`src/rtl/spi_word_host_pkg.sv`:
```
// Shared constants for the SPI word link: word width, host FSM encoding and
// command header codes used to build command words.
package spi_word_host_pkg;

  localparam int unsigned SPI_WORD_BITS = 64;

  typedef enum logic [2:0] {
    S_IDLE,
    S_SETUP,
    S_SHIFT_HI,
    S_SHIFT_LO,
    S_HOLD,
    S_LINGER,
    S_RECOVER
  } spi_state_t;

  // Command header occupies the top byte of the first word of a message.
  localparam logic [7:0] CMD_MOVE      = 8'h10;
  localparam logic [7:0] CMD_ENABLE    = 8'h20;
  localparam logic [7:0] CMD_DIVISOR   = 8'h30;
  localparam logic [7:0] CMD_MICROSTEP = 8'h40;
  localparam logic [7:0] CMD_VERSION   = 8'h50;

  function automatic logic [SPI_WORD_BITS-1:0] cmd_word(input logic [7:0]  code,
                                                        input logic [55:0] arg);
    return {code, arg};
  endfunction

endpackage

```
`src/rtl/spi_half_period_timer.sv`:
```
// Counts CLK_DIV clock cycles and flags the last one; restarting zeroes the
// count so every FSM state lasts exactly CLK_DIV cycles.
module spi_half_period_timer #(
  parameter int unsigned CLK_DIV = 4
) (
  input  logic CLK,
  input  logic resetn,
  input  logic restart,
  output logic tick
);

  localparam int unsigned CW = (CLK_DIV > 1) ? $clog2(CLK_DIV) : 1;
  localparam logic [CW-1:0] TOP = CW'(CLK_DIV - 1);

  logic [CW-1:0] count;

  always_ff @(posedge CLK or negedge resetn) begin
    if (!resetn) begin
      count <= '0;
    end else if (restart || count == TOP) begin
      count <= '0;
    end else begin
      count <= count + 1'b1;
    end
  end

  assign tick = (count == TOP);

endmodule

```
`src/rtl/spi_word_host.sv`:
```
// SPI mode-0 word initiator: full-duplex 64-bit MSB-first transfers, with CS
// held low between words of a multi-word message.
module spi_word_host
  import spi_word_host_pkg::*;
#(
  parameter int unsigned WORD_BITS = SPI_WORD_BITS,
  parameter int unsigned CLK_DIV   = 4
) (
  input  logic                 CLK,
  input  logic                 resetn,
  input  logic                 start,
  input  logic                 last,
  input  logic [WORD_BITS-1:0] tx_word,
  output logic                 busy,
  output logic                 done,
  output logic [WORD_BITS-1:0] rx_word,
  output logic                 SCK,
  output logic                 CS,
  output logic                 COPI,
  input  logic                 CIPO
);

  localparam logic [6:0] FINAL_BIT = 7'(WORD_BITS - 1);

  spi_state_t           state, state_n;
  logic                 tick, restart, accept;
  logic                 last_q;
  logic [6:0]           bit_cnt;
  logic [WORD_BITS-1:0] tx_sr, rx_sr;

  assign restart = (state_n != state);
  assign accept  = start && (state == S_IDLE || state == S_LINGER);

  spi_half_period_timer #(
    .CLK_DIV(CLK_DIV)
  ) u_timer (
    .CLK    (CLK),
    .resetn (resetn),
    .restart(restart),
    .tick   (tick)
  );

  always_comb begin
    state_n = state;
    case (state)
      S_IDLE, S_LINGER: if (accept) state_n = S_SETUP;
      S_SETUP:          if (tick) state_n = S_SHIFT_HI;
      S_SHIFT_HI:       if (tick) state_n = (bit_cnt == FINAL_BIT) ? S_HOLD : S_SHIFT_LO;
      S_SHIFT_LO:       if (tick) state_n = S_SHIFT_HI;
      S_HOLD:           if (tick) state_n = last_q ? S_RECOVER : S_LINGER;
      S_RECOVER:        if (tick) state_n = S_IDLE;
      default:          state_n = S_IDLE;
    endcase
  end

  always_ff @(posedge CLK or negedge resetn) begin
    if (!resetn) begin
      state <= S_IDLE;
    end else begin
      state <= state_n;
    end
  end

  // tx_sr shifts in zeros, so COPI reads 0 once the final bit has gone out.
  assign COPI = tx_sr[WORD_BITS-1];

  always_ff @(posedge CLK or negedge resetn) begin
    if (!resetn) begin
      tx_sr   <= '0;
      rx_sr   <= '0;
      rx_word <= '0;
      bit_cnt <= '0;
      last_q  <= 1'b0;
      busy    <= 1'b0;
      done    <= 1'b0;
      SCK     <= 1'b0;
      CS      <= 1'b1;
    end else begin
      done <= 1'b0;
      case (state)
        S_IDLE, S_LINGER: begin
          if (accept) begin
            tx_sr   <= tx_word;
            last_q  <= last;
            bit_cnt <= '0;
            busy    <= 1'b1;
            CS      <= 1'b0;
          end
        end
        S_SETUP, S_SHIFT_LO: begin
          if (tick) SCK <= 1'b1;
        end
        S_SHIFT_HI: begin
          if (tick) begin
            SCK     <= 1'b0;
            rx_sr   <= {rx_sr[WORD_BITS-2:0], CIPO};
            tx_sr   <= {tx_sr[WORD_BITS-2:0], 1'b0};
            bit_cnt <= bit_cnt + 7'd1;
          end
        end
        S_HOLD: begin
          if (tick) begin
            rx_word <= rx_sr;
            done    <= 1'b1;
            if (last_q) CS <= 1'b1;
            else        busy <= 1'b0;
          end
        end
        S_RECOVER: begin
          if (tick) busy <= 1'b0;
        end
        default: ;
      endcase
    end
  end

endmodule

```
`config.mk`:
```
export PLATFORM = ihp-sg13g2
export DESIGN_NAME = spi_word_host
export DESIGN_NICKNAME = d
export VERILOG_FILES = /design/src/rtl/spi_word_host_pkg.sv /design/src/rtl/spi_half_period_timer.sv /design/src/rtl/spi_word_host.sv
export SDC_FILE = /design/constraint.sdc
export NUM_CORES = 1
export LEC_CHECK = 0
export BUFFER_PORTS_ARGS = -buffer_cell sg13g2_buf_1
export CORE_ASPECT_RATIO = 1.4
export CORE_UTILIZATION = 51
export CTS_CLUSTER_SIZE = 4
export DETAILED_ROUTE_END_ITERATION = 8
export MAX_ROUTING_LAYER = Metal4
export PLACE_DENSITY_LB_ADDON = 0.2
export SLEW_MARGIN = 20
export SYNTH_ARGS = -nofsm -noshare
export SYNTH_HDL_FRONTEND = slang
export SYNTH_SLANG_ARGS = --single-unit
```
`constraint.sdc`:
```
create_clock -name CLK -period 1.16 [get_ports CLK]
set_clock_uncertainty 0.1 [all_clocks]
set_input_delay 0.174 -clock CLK [delete_from_list [all_inputs] [get_ports CLK]]
set_output_delay 0.174 -clock CLK [all_outputs]
set_load 0.01 [all_outputs]
```
==> results of run 1 <==
## where the power goes
group,total [mW],internal [mW],switching [mW]
Combinational,4.45,2.93,1.51
Clock,10.2,7.51,2.71
Sequential,12.2,11.6,0.545
Total,26.9,22.1,4.76
## routing by layer
layer	vias up	share of wire, %	track usage [%]
Metal4	0	0.92	0
Metal2	2503	55	19.6
Metal3	60	44	12.0
Metal1	2932	-	-
Metal5	-	0	-
## kinds of logic (layout without fill, tap and decap cells)
group | count (synthesis) | in the layout | synth area share, %
mux | 256 | 256 | 27.9
flops | 209 | 209 | 61.5
simple gates | 48 | 48 | 2.66
buf+inv | 41 | 362 | 5.84
compound gates | 32 | 32 | 1.89
xor+xnor | 2 | 2 | 0.174
## cell type report
type	count	area, sq um
Inverter	7	38.1
Multi-Input combinational cell	338	5440
Fill cell	1301	10200
Clock buffer	65	2750
Timing Repair Buffer	288	3520
Clock inverter	2	12.7
Sequential cell	209	10200
## Yosys cell counts, drive strengths merged
master	n
a21oi	6
xnor2	2
nand2	19
and2	2
nor2b	1
nand4	1
a21o	3
or4	2
inv	7
or2	2
nand3	4
mux2	256
nand2b	3
a221oi	1
and3	1
nor2	7
o21ai	18
a22oi	4
buf	34
and4	1
dfrbpq	209
nor3	5
## cell usage in the layout (no fill, tap or decap), types with 4 or more instances in the layout
cell type	n
dfrbpq_2	5
nand3_1	4
buf_16	78
buf_2	28
buf_4	8
nor2_1	5
inv_1	8
dfrbpq_1	204
nand2_1	13
nand2_2	6
o21ai_1	18
buf_1	199
a21oi_1	6
a22oi_1	4
buf_8	37
nor3_1	4
mux2_1	256
## registers in the layout, summed over array words and instances, names as in the netlist
name           flops
CS                 1
busy               1
bit_cnt            7
SCK                1
done               1
state              3
rx_word           64
u_timer.count      2
rx_sr             64
last_q             1
tx_sr             64
## worst max-delay path, cell delays in order, from the launching register on
cell	delay (ns)
dfrbpq_2	0.22
nor2_2	0.13
nand2_2	0.13
buf_2	0.13
buf_8	0.09
mux2_1	0.12
mux2_1	0.12
## repair_timing
action / CTS / global route
hold buffers: 3 / 0
pin swaps: 4 / 7
setup buffers: 11 / 27
cloned: 0 / 0
setup endpoints to repair: 121 / 155
resized for setup: 10 / 44
endpoints found under the hold margin: 3 / 0
## path summary, 6_finish.rpt
path                                  end  slack (ns)
worst max register to register  tx_sr[33]      -0.007
worst min register to register   tx_sr[0]        0.18
worst max-delay path            tx_sr[33]      -0.007
max in group asynchronous       rx_sr[14]        0.53
worst min-delay path             tx_sr[3]        0.03
min in group asynchronous       tx_sr[17]        0.08
==> out/metrics.yaml, run 1 <==
min_path:
  holdPathStages: 3
  hp-start: "tx_word[3]"
  hold_class: "in2reg"
timing:
  maxSlewHeadroom_pct: 91.4
  finalHoldViolations: 0
  setup_viol: 8
  fmax_mhz: 857
  period_needed_ns: 1.17
  slew_violations: 0
  hold_slack_ns: 0.0338
  rsz0062_at_grt: "yes"
  layout_setup_ws_ns: -0.00739
  tightest_slew_ns: 0.215
  fin_setup_tns_ns: -0.0304
  drv_fanout: 0
  post-route-period-util_pct: 101
synthesis:
  syn-instance-count: 588
  ys_ff_latch: 209
  synth_nets: 657
  synth.distinct_cells: 29
  ys_warn_count: 1
  synth_top_area_share_pct: 61.5
  synth_top_area_cell: "dfrbpq_1"
  yosysSeqAreaShare_pct: 61.5
  synthTopCellsByArea: "dfrbpq_1 (62%), mux2_1 (28%), buf_16 (3.0%)"
  avgSynthCellArea_sq_um: 28.3
  synth_area_sq_um: 16600
die:
  ios: 138
  num_rows: 56
  fp.dieW_um: 188
  die-area_sq_um: 46700
  dieHeight_um: 249
  tapCellCount: 0
  core-area_sq_um: 32200
  initial_core_util_pct: 51.7
cells_and_area:
  final_area_sq_um: 22000
  antenna_cells: 0
  fin_nets: 975
  synthToLayoutAreaGrowth_pct: 32.3
  utilization_pct: 68.3
  layout-drive-gt1-share_pct: 18.4
  fin_cells: 909
power:
  vdd_drop_max_mv: 13.7
  power_leakage_nw: 877
  total_power_mw: 26.9
  p_per_area_nw_per_um2: 1220
routing:
  routed-wl-metal3_um: 11900
  drt-wirelength-per-cell_um: 29.9
  drt-vias-per-instance: 6.05
  dr_total_vias: 5495
  routed_wl_um: 27200
  drc_errors: 0
  wl_metal2_um: 15000
  drt_iter0_drc: 234
  route.metal4.wl_um: 251
  antenna_left: 0
  dr.pass1.iters: 4
worst_setup_path:
  r2r-start: "state[2]"
  end_kind: "flop"
  required_ns: 1.25
  cp-startpoint: "state[2]"
  start_kind: "flop"
  crit_type: "reg2reg"
  cp_max_fo: 8
  r2r_cells: 6
  cp_data_arrival_time_ns: 1.26
global_route:
  grt_usage_pct: 10.7
  grt-ovfl-total: 0
  grt_pass1_wl_um: 42400
  grt_pass1_vias: 6085
  grt_max_degree: 9
  antenna_found_initial: 0
clocking:
  path_clk_slew_ns: 0.02
  cts_root_buf: "buf_8"
  cts.sinks: 209
  cts_tree: "done"
  clock_latency_ns: 0.32
  clock_path_buffers: 3
  numCtsBuffers: 62
  htreeDepth: 3
place:
  place_inst: 803
  place_congestion: 0.661
  dp.final_hpwl_um: 19900
  place_area_sq_um: 18300
  place_ws_ns: -0.0618
  port_buffers: 137
run:
  maxCapViolCount: 0
outcome:
  status: "finished with violations"
  violations: "negative setup slack"
(Power assumes the default switching activity.)
==> run 2: changes to the inputs <==
Settings changed: CORE_UTILIZATION 51 to 60, SYNTH_HIERARCHICAL set to 1.
Clock period 1.16 ns to 1.5 ns, I/O delays scaled along.
==> run 2 against run 1 <==
Net effect:
- the flow now finishes without violations
- area after synthesis hardly changed
- global-route usage is 1.7 points higher
- critical endpoint is now tx_sr[40]
- largest cell class unchanged
- largest power group is now the clock network
- synthesized cell count stayed put
==> out/metrics.yaml, run 2 <==
synthesis:
  ys_ff_latch: 209
  ys_warn_count: 4
  synth_flop_cell: "dfrbpq_1"
  synthTopCellsByArea: "dfrbpq_1 (61%), mux2_1 (28%), buf_8 (3.0%)"
  yosys-top-cells-count: "mux2_1 (256), dfrbpq_1 (209), buf_8 (21)"
  syn-instance-count: 588
  synth.most_common_cell: "mux2_1"
  synth.distinct_cells: 29
  yosysSeqAreaShare_pct: 61.5
  synth_area_sq_um: 16700
  synth_top_area_share_pct: 61.5
  avgSynthCellArea_sq_um: 28.3
  synth_top_area_cell: "dfrbpq_1"
  synth_nets: 657
min_path:
  worst_hold_path.endpoint: "tx_sr[53]"
  hp-start: "tx_word[53]"
  holdPathStages: 3
  hold_class: "in2reg"
clocking:
  cts_tree: "done"
  numCtsBuffers: 62
  cts.sinks: 209
  cts_root_buf: "buf_8"
  clock_latency_ns: 0.32
  path_clk_slew_ns: 0.02
  htreeDepth: 3
  clock_path_buffers: 3
cells_and_area:
  top_regs: "rx_sr x64, rx_word x64, tx_sr x64"
  synthToLayoutAreaGrowth_pct: 23.6
  n_fill_cell: 976
  fin_nets: 926
  multi_input_area_sq_um: 5410
  seq_area_sq_um: 10200
  final_cell_mix: "mux2_1 (256), dfrbpq_1 (209), buf_1 (193), buf_16 (56), buf_2 (28)"
  layout-drive-gt1-share_pct: 14.1
  fin_cells: 860
  layout_commonest_cell: "mux2_1"
  antenna_cells: 0
  final_area_sq_um: 20600
global_route:
  grt_usage_pct: 12.4
  antenna_found_initial: 0
  grt_pass1_wl_um: 43300
  grt-ovfl-total: 0
  grt_max_degree: 9
  grt_pass1_vias: 6234
routing:
  drt-wirelength-per-cell_um: 31.0
  drt-vias-per-instance: 6.30
  route.metal4.wl_um: 329
  dr.pass1.iters: 4
  wl_metal2_um: 14800
  dr_total_vias: 5419
  routed-wl-metal3_um: 11500
  drc_errors: 0
  antenna_left: 0
  routed_wl_um: 26600
  drt_iter0_drc: 208
timing:
  slew_violations: 0
  drv_fanout: 0
  setup_viol: 0
  finalHoldViolations: 0
  fmax_mhz: 708
  post-route-period-util_pct: 94.2
  maxSlewHeadroom_pct: 86.8
  tightest_slew_ns: 0.331
  period_needed_ns: 1.41
place:
  port_buffers: 137
  place_area_sq_um: 17700
  place_congestion: 0.663
  place_inst: 789
  dp.final_hpwl_um: 19700
worst_setup_path:
  start_kind: "flop"
  r2r_setup_slack_ns: 0.09
  cp_max_fo: 8
  cp_data_arrival_time_ns: 1.50
  crit_type: "reg2reg"
  r2r-start: "u_timer/count[0]"
  end_kind: "flop"
  required_ns: 1.59
  r2r_cells: 6
  timing.rr.end: "tx_sr[40]"
die:
  fp.dieW_um: 176
  num_rows: 51
  tapCellCount: 0
  ios: 138
  die-area_sq_um: 40800
  initial_core_util_pct: 61.6
  dieHeight_um: 232
  core-area_sq_um: 27000
power:
  vdd_drop_max_mv: 8.15
  total_power_mw: 15.7
  p_per_area_nw_per_um2: 761
  power_leakage_nw: 600
outcome:
  status: "completed"
run:
  maxCapViolCount: 0
run 2: timing repair:
action / in CTS / in global routing
setup buffers: 0 / 1
gates resized for setup: 0 / 8
hold buffers: 2 / 1
endpoints found under the setup margin: 0 / 106
endpoints found under the hold margin: 2 / 1
run 2: cell type report:
type / instances / share of cell area, %
Clock buffer: 65 / 13.4
Clock inverter: 2 / 0.0617
Inverter: 9 / 0.300
Multi-Input combinational cell: 333 / 26.3
Sequential cell: 209 / 49.8
Timing Repair Buffer: 242 / 10.2
run 2: cell families after synthesis:
| logic type | share of synthesized area [%] |
|---|---|
| DFF | 61.5 |
| muxes | 27.9 |
| xor gates and xnor gates | 0.0872 |
| and+or+nand+nor | 2.64 |
| AOI/OAI and AO/OA | 1.86 |
| buffers and inverters | 6.03 |
run 2: where the power goes:
part	switching, mW	internal [mW]	total [mW]
registers	0.00617	7.53	7.54
logic	0.115	0.105	0.221
clock network	2.09	5.81	7.90
total	2.22	13.4	15.7
run 2: layer usage:
layer | vias up | global-route usage, % | share of wire [%]
Metal1 | 2823 | - | -
Metal2 | 2526 | 23.1 | 56
Metal3 | 70 | 13.7 | 43
Metal4 | 0 | 0.0873 | 1.2
Metal5 | - | - | 0
run 2: per-stage QoR:
| stage | hold slack, ns | worst slack [ns] | setup TNS (ns) | utilization (%) |
|---|---|---|---|---|
| 6_report | 0.0967 | 0.0873 | 0 | 76.2 |
| 5_1_grt | 0.0795 | -0.000734 | -0.000734 | 76.2 |
| 4_1_cts | 0.000875 | 0.0188 | 0 | 76.0 |
| 3_5_place_dp | 0.178 | 0.0476 | 0 | 65.7 |
| 3_3_place_gp | 0.171 | 0.0777 | 0 | 65.7 |
| 2_1_floorplan | 0.153 | 0.285 | 0 | - |
run 2: worst max-delay path, cell delays in order (launching register included):
cell and delay (ns):
dfrbpq_1 0.19, and2_2 0.13, mux2_1 0.13, a22oi_1 0.16, buf_8 0.14, buf_1 0.21
mux2_1 0.22
run 2: worst max-delay path by stage:
stage	to	start	slack, ns	cells after the start
4_1_cts	tx_sr[1]	u_timer/count[0]	0.02	7
5_1_grt	tx_sr[1]	u_timer/count[0]	-0.0007	7
3_3_place_gp	rx_sr[15]	u_timer/count[0]	0.08	6
3_5_place_dp	tx_sr[7]	u_timer/count[0]	0.05	7
6_report	tx_sr[40]	u_timer/count[0]	0.09	6
2_1_floorplan	rx_sr[52]	u_timer/count[0]	0.28	8
==> run 3: changes to the inputs <==
Settings changed: CORE_UTILIZATION 60 to 40.
==> run 3 against run 2 <==
Net effect:
- register-to-register slack gained 0.03 ns
- wire length grew 6.5%
- critical path depth is the same
- non-clock buffer count grew 7
- cell count grew 0.81%
- maximum frequency grew 2.2%
- clock power grew 0.6%
- sequential share of layout area shrank 0.21 points
- clock-buffer cell count is the same
- via count is essentially flat
==> out/metrics.yaml, run 3 (synthesis gave the netlist of run 2 again) <==
cells_and_area:
  final_area_sq_um: 20700
  final_cell_mix: "mux2_1 (256), dfrbpq_1 (209), buf_1 (190), buf_16 (56), buf_2 (35)"
  layout-drive-gt1-share_pct: 15.1
  n_fill_cell: 2179
  top_regs: "rx_sr x64, rx_word x64, tx_sr x64"
  synthToLayoutAreaGrowth_pct: 24.1
  fin_cells: 867
  fin_nets: 933
  utilization_pct: 50.5
  layout_commonest_cell: "mux2_1"
  antenna_cells: 0
place:
  dp.final_hpwl_um: 21100
  place_area_sq_um: 17800
  port_buffers: 137
  place_ws_ns: 0.0467
  place_congestion: 0.649
  place_inst: 797
global_route:
  grt_max_degree: 9
  grt_pass1_wl_um: 44200
  antenna_found_initial: 0
  grt_pass1_vias: 6373
  grt_usage_pct: 9.06
  grt-ovfl-total: 0
timing:
  drv_fanout: 0
  rsz0062_at_grt: "no"
  period_needed_ns: 1.38
  slew_violations: 0
  maxSlewHeadroom_pct: 90.4
  finalHoldViolations: 0
  layout_setup_ws_ns: 0.118
  fmax_mhz: 724
  tightest_slew_ns: 0.242
  fin_setup_tns_ns: 0
  setup_viol: 0
  post-route-period-util_pct: 92.1
min_path:
  hold_class: "in2reg"
  hp-start: "tx_word[51]"
worst_setup_path:
  crit_type: "reg2reg"
  start_kind: "flop"
  r2r-start: "state[1]"
  required_ns: 1.60
  cp_data_arrival_time_ns: 1.48
  end_kind: "flop"
  cp-startpoint: "state[1]"
  cp_max_fo: 8
routing:
  dr.pass1.iters: 4
  drc_errors: 0
  drt-vias-per-instance: 6.25
  route.metal4.wl_um: 267
  routed_wl_um: 28400
  drt-wirelength-per-cell_um: 32.7
  antenna_left: 0
  routed-wl-metal3_um: 12800
  wl_metal2_um: 15300
  dr_total_vias: 5418
  drt_iter0_drc: 204
die:
  dieHeight_um: 276
  tapCellCount: 0
  core-area_sq_um: 40900
  ios: 138
  fp.dieW_um: 207
  num_rows: 63
  initial_core_util_pct: 40.7
  die-area_sq_um: 57300
clocking:
  numCtsBuffers: 62
  path_clk_slew_ns: 0.02
  clock_latency_ns: 0.32
  postCtsSetupBuffers: 0
  cts.sinks: 209
  cts_tree: "done"
  cts_root_buf: "buf_8"
  clock_path_buffers: 3
  htreeDepth: 3
run:
  maxCapViolCount: 0
power:
  p_per_area_nw_per_um2: 760
  vdd_drop_max_mv: 7.58
  power_leakage_nw: 1440
outcome:
  status: "completed"
==> run 3: worst max-delay path, cell delays in order, from the launching register on <==
cell      delay (ns)
dfrbpq_1        0.26
nand2b_1        0.12
nor2_2          0.12
buf_8           0.12
buf_1           0.21
mux2_1          0.21
mux2_1          0.12
==> run 3: per-stage QoR <==
stage          power (mW)  hold slack [ns]
3_5_place_dp         7.81            0.170
5_1_grt              16.1           0.0647
3_3_place_gp         7.81            0.172
4_1_cts              15.8           0.0725
6_report             15.7           0.0921
2_1_floorplan        7.65            0.153
==> run 3: metal layers <==
| layer | part of all wire (%) | GRT usage (%) |
|---|---|---|
| Metal5 | 0 | - |
| Metal4 | 0.94 | 0.0757 |
| Metal3 | 45 | 10.7 |
| Metal2 | 54 | 16.0 |
==> run 3: final cells by class <==
class,instances,area (sq um),area share (%)
Sequential cell,209,10200,49.5
Clock buffer,65,2750,13.3
Timing Repair Buffer,249,2190,10.6
Clock inverter,2,12.7,0.0615
Inverter,9,61.7,0.299
Multi-Input combinational cell,333,5410,26.2
==> run 3: worst paths after layout <==
path | endpoint | cells after the start | slack, ns
min in group asynchronous | rx_word[51] | 1 | 0.16
hold / removal | tx_sr[51] | 3 | 0.09
setup / recovery | tx_sr[15] | 6 | 0.12
max in group asynchronous | rx_word[59] | 4 | 0.70
setup reg to reg | tx_sr[15] | 6 | 0.12
hold reg to reg | u_timer/count[0] | 1 | 0.17
==> run 3: where the power goes <==
part,switching [mW],internal (mW)
Sequential,0.00596,7.53
Combinational,0.119,0.107
Clock,2.14,5.81
==> run 3: what timing repair did <==
action	4_1_cts	5_1_grt
endpoints found under the hold margin	3	0
hold buffers	3	0
setup endpoints to repair	0	43
gates resized for setup	0	1
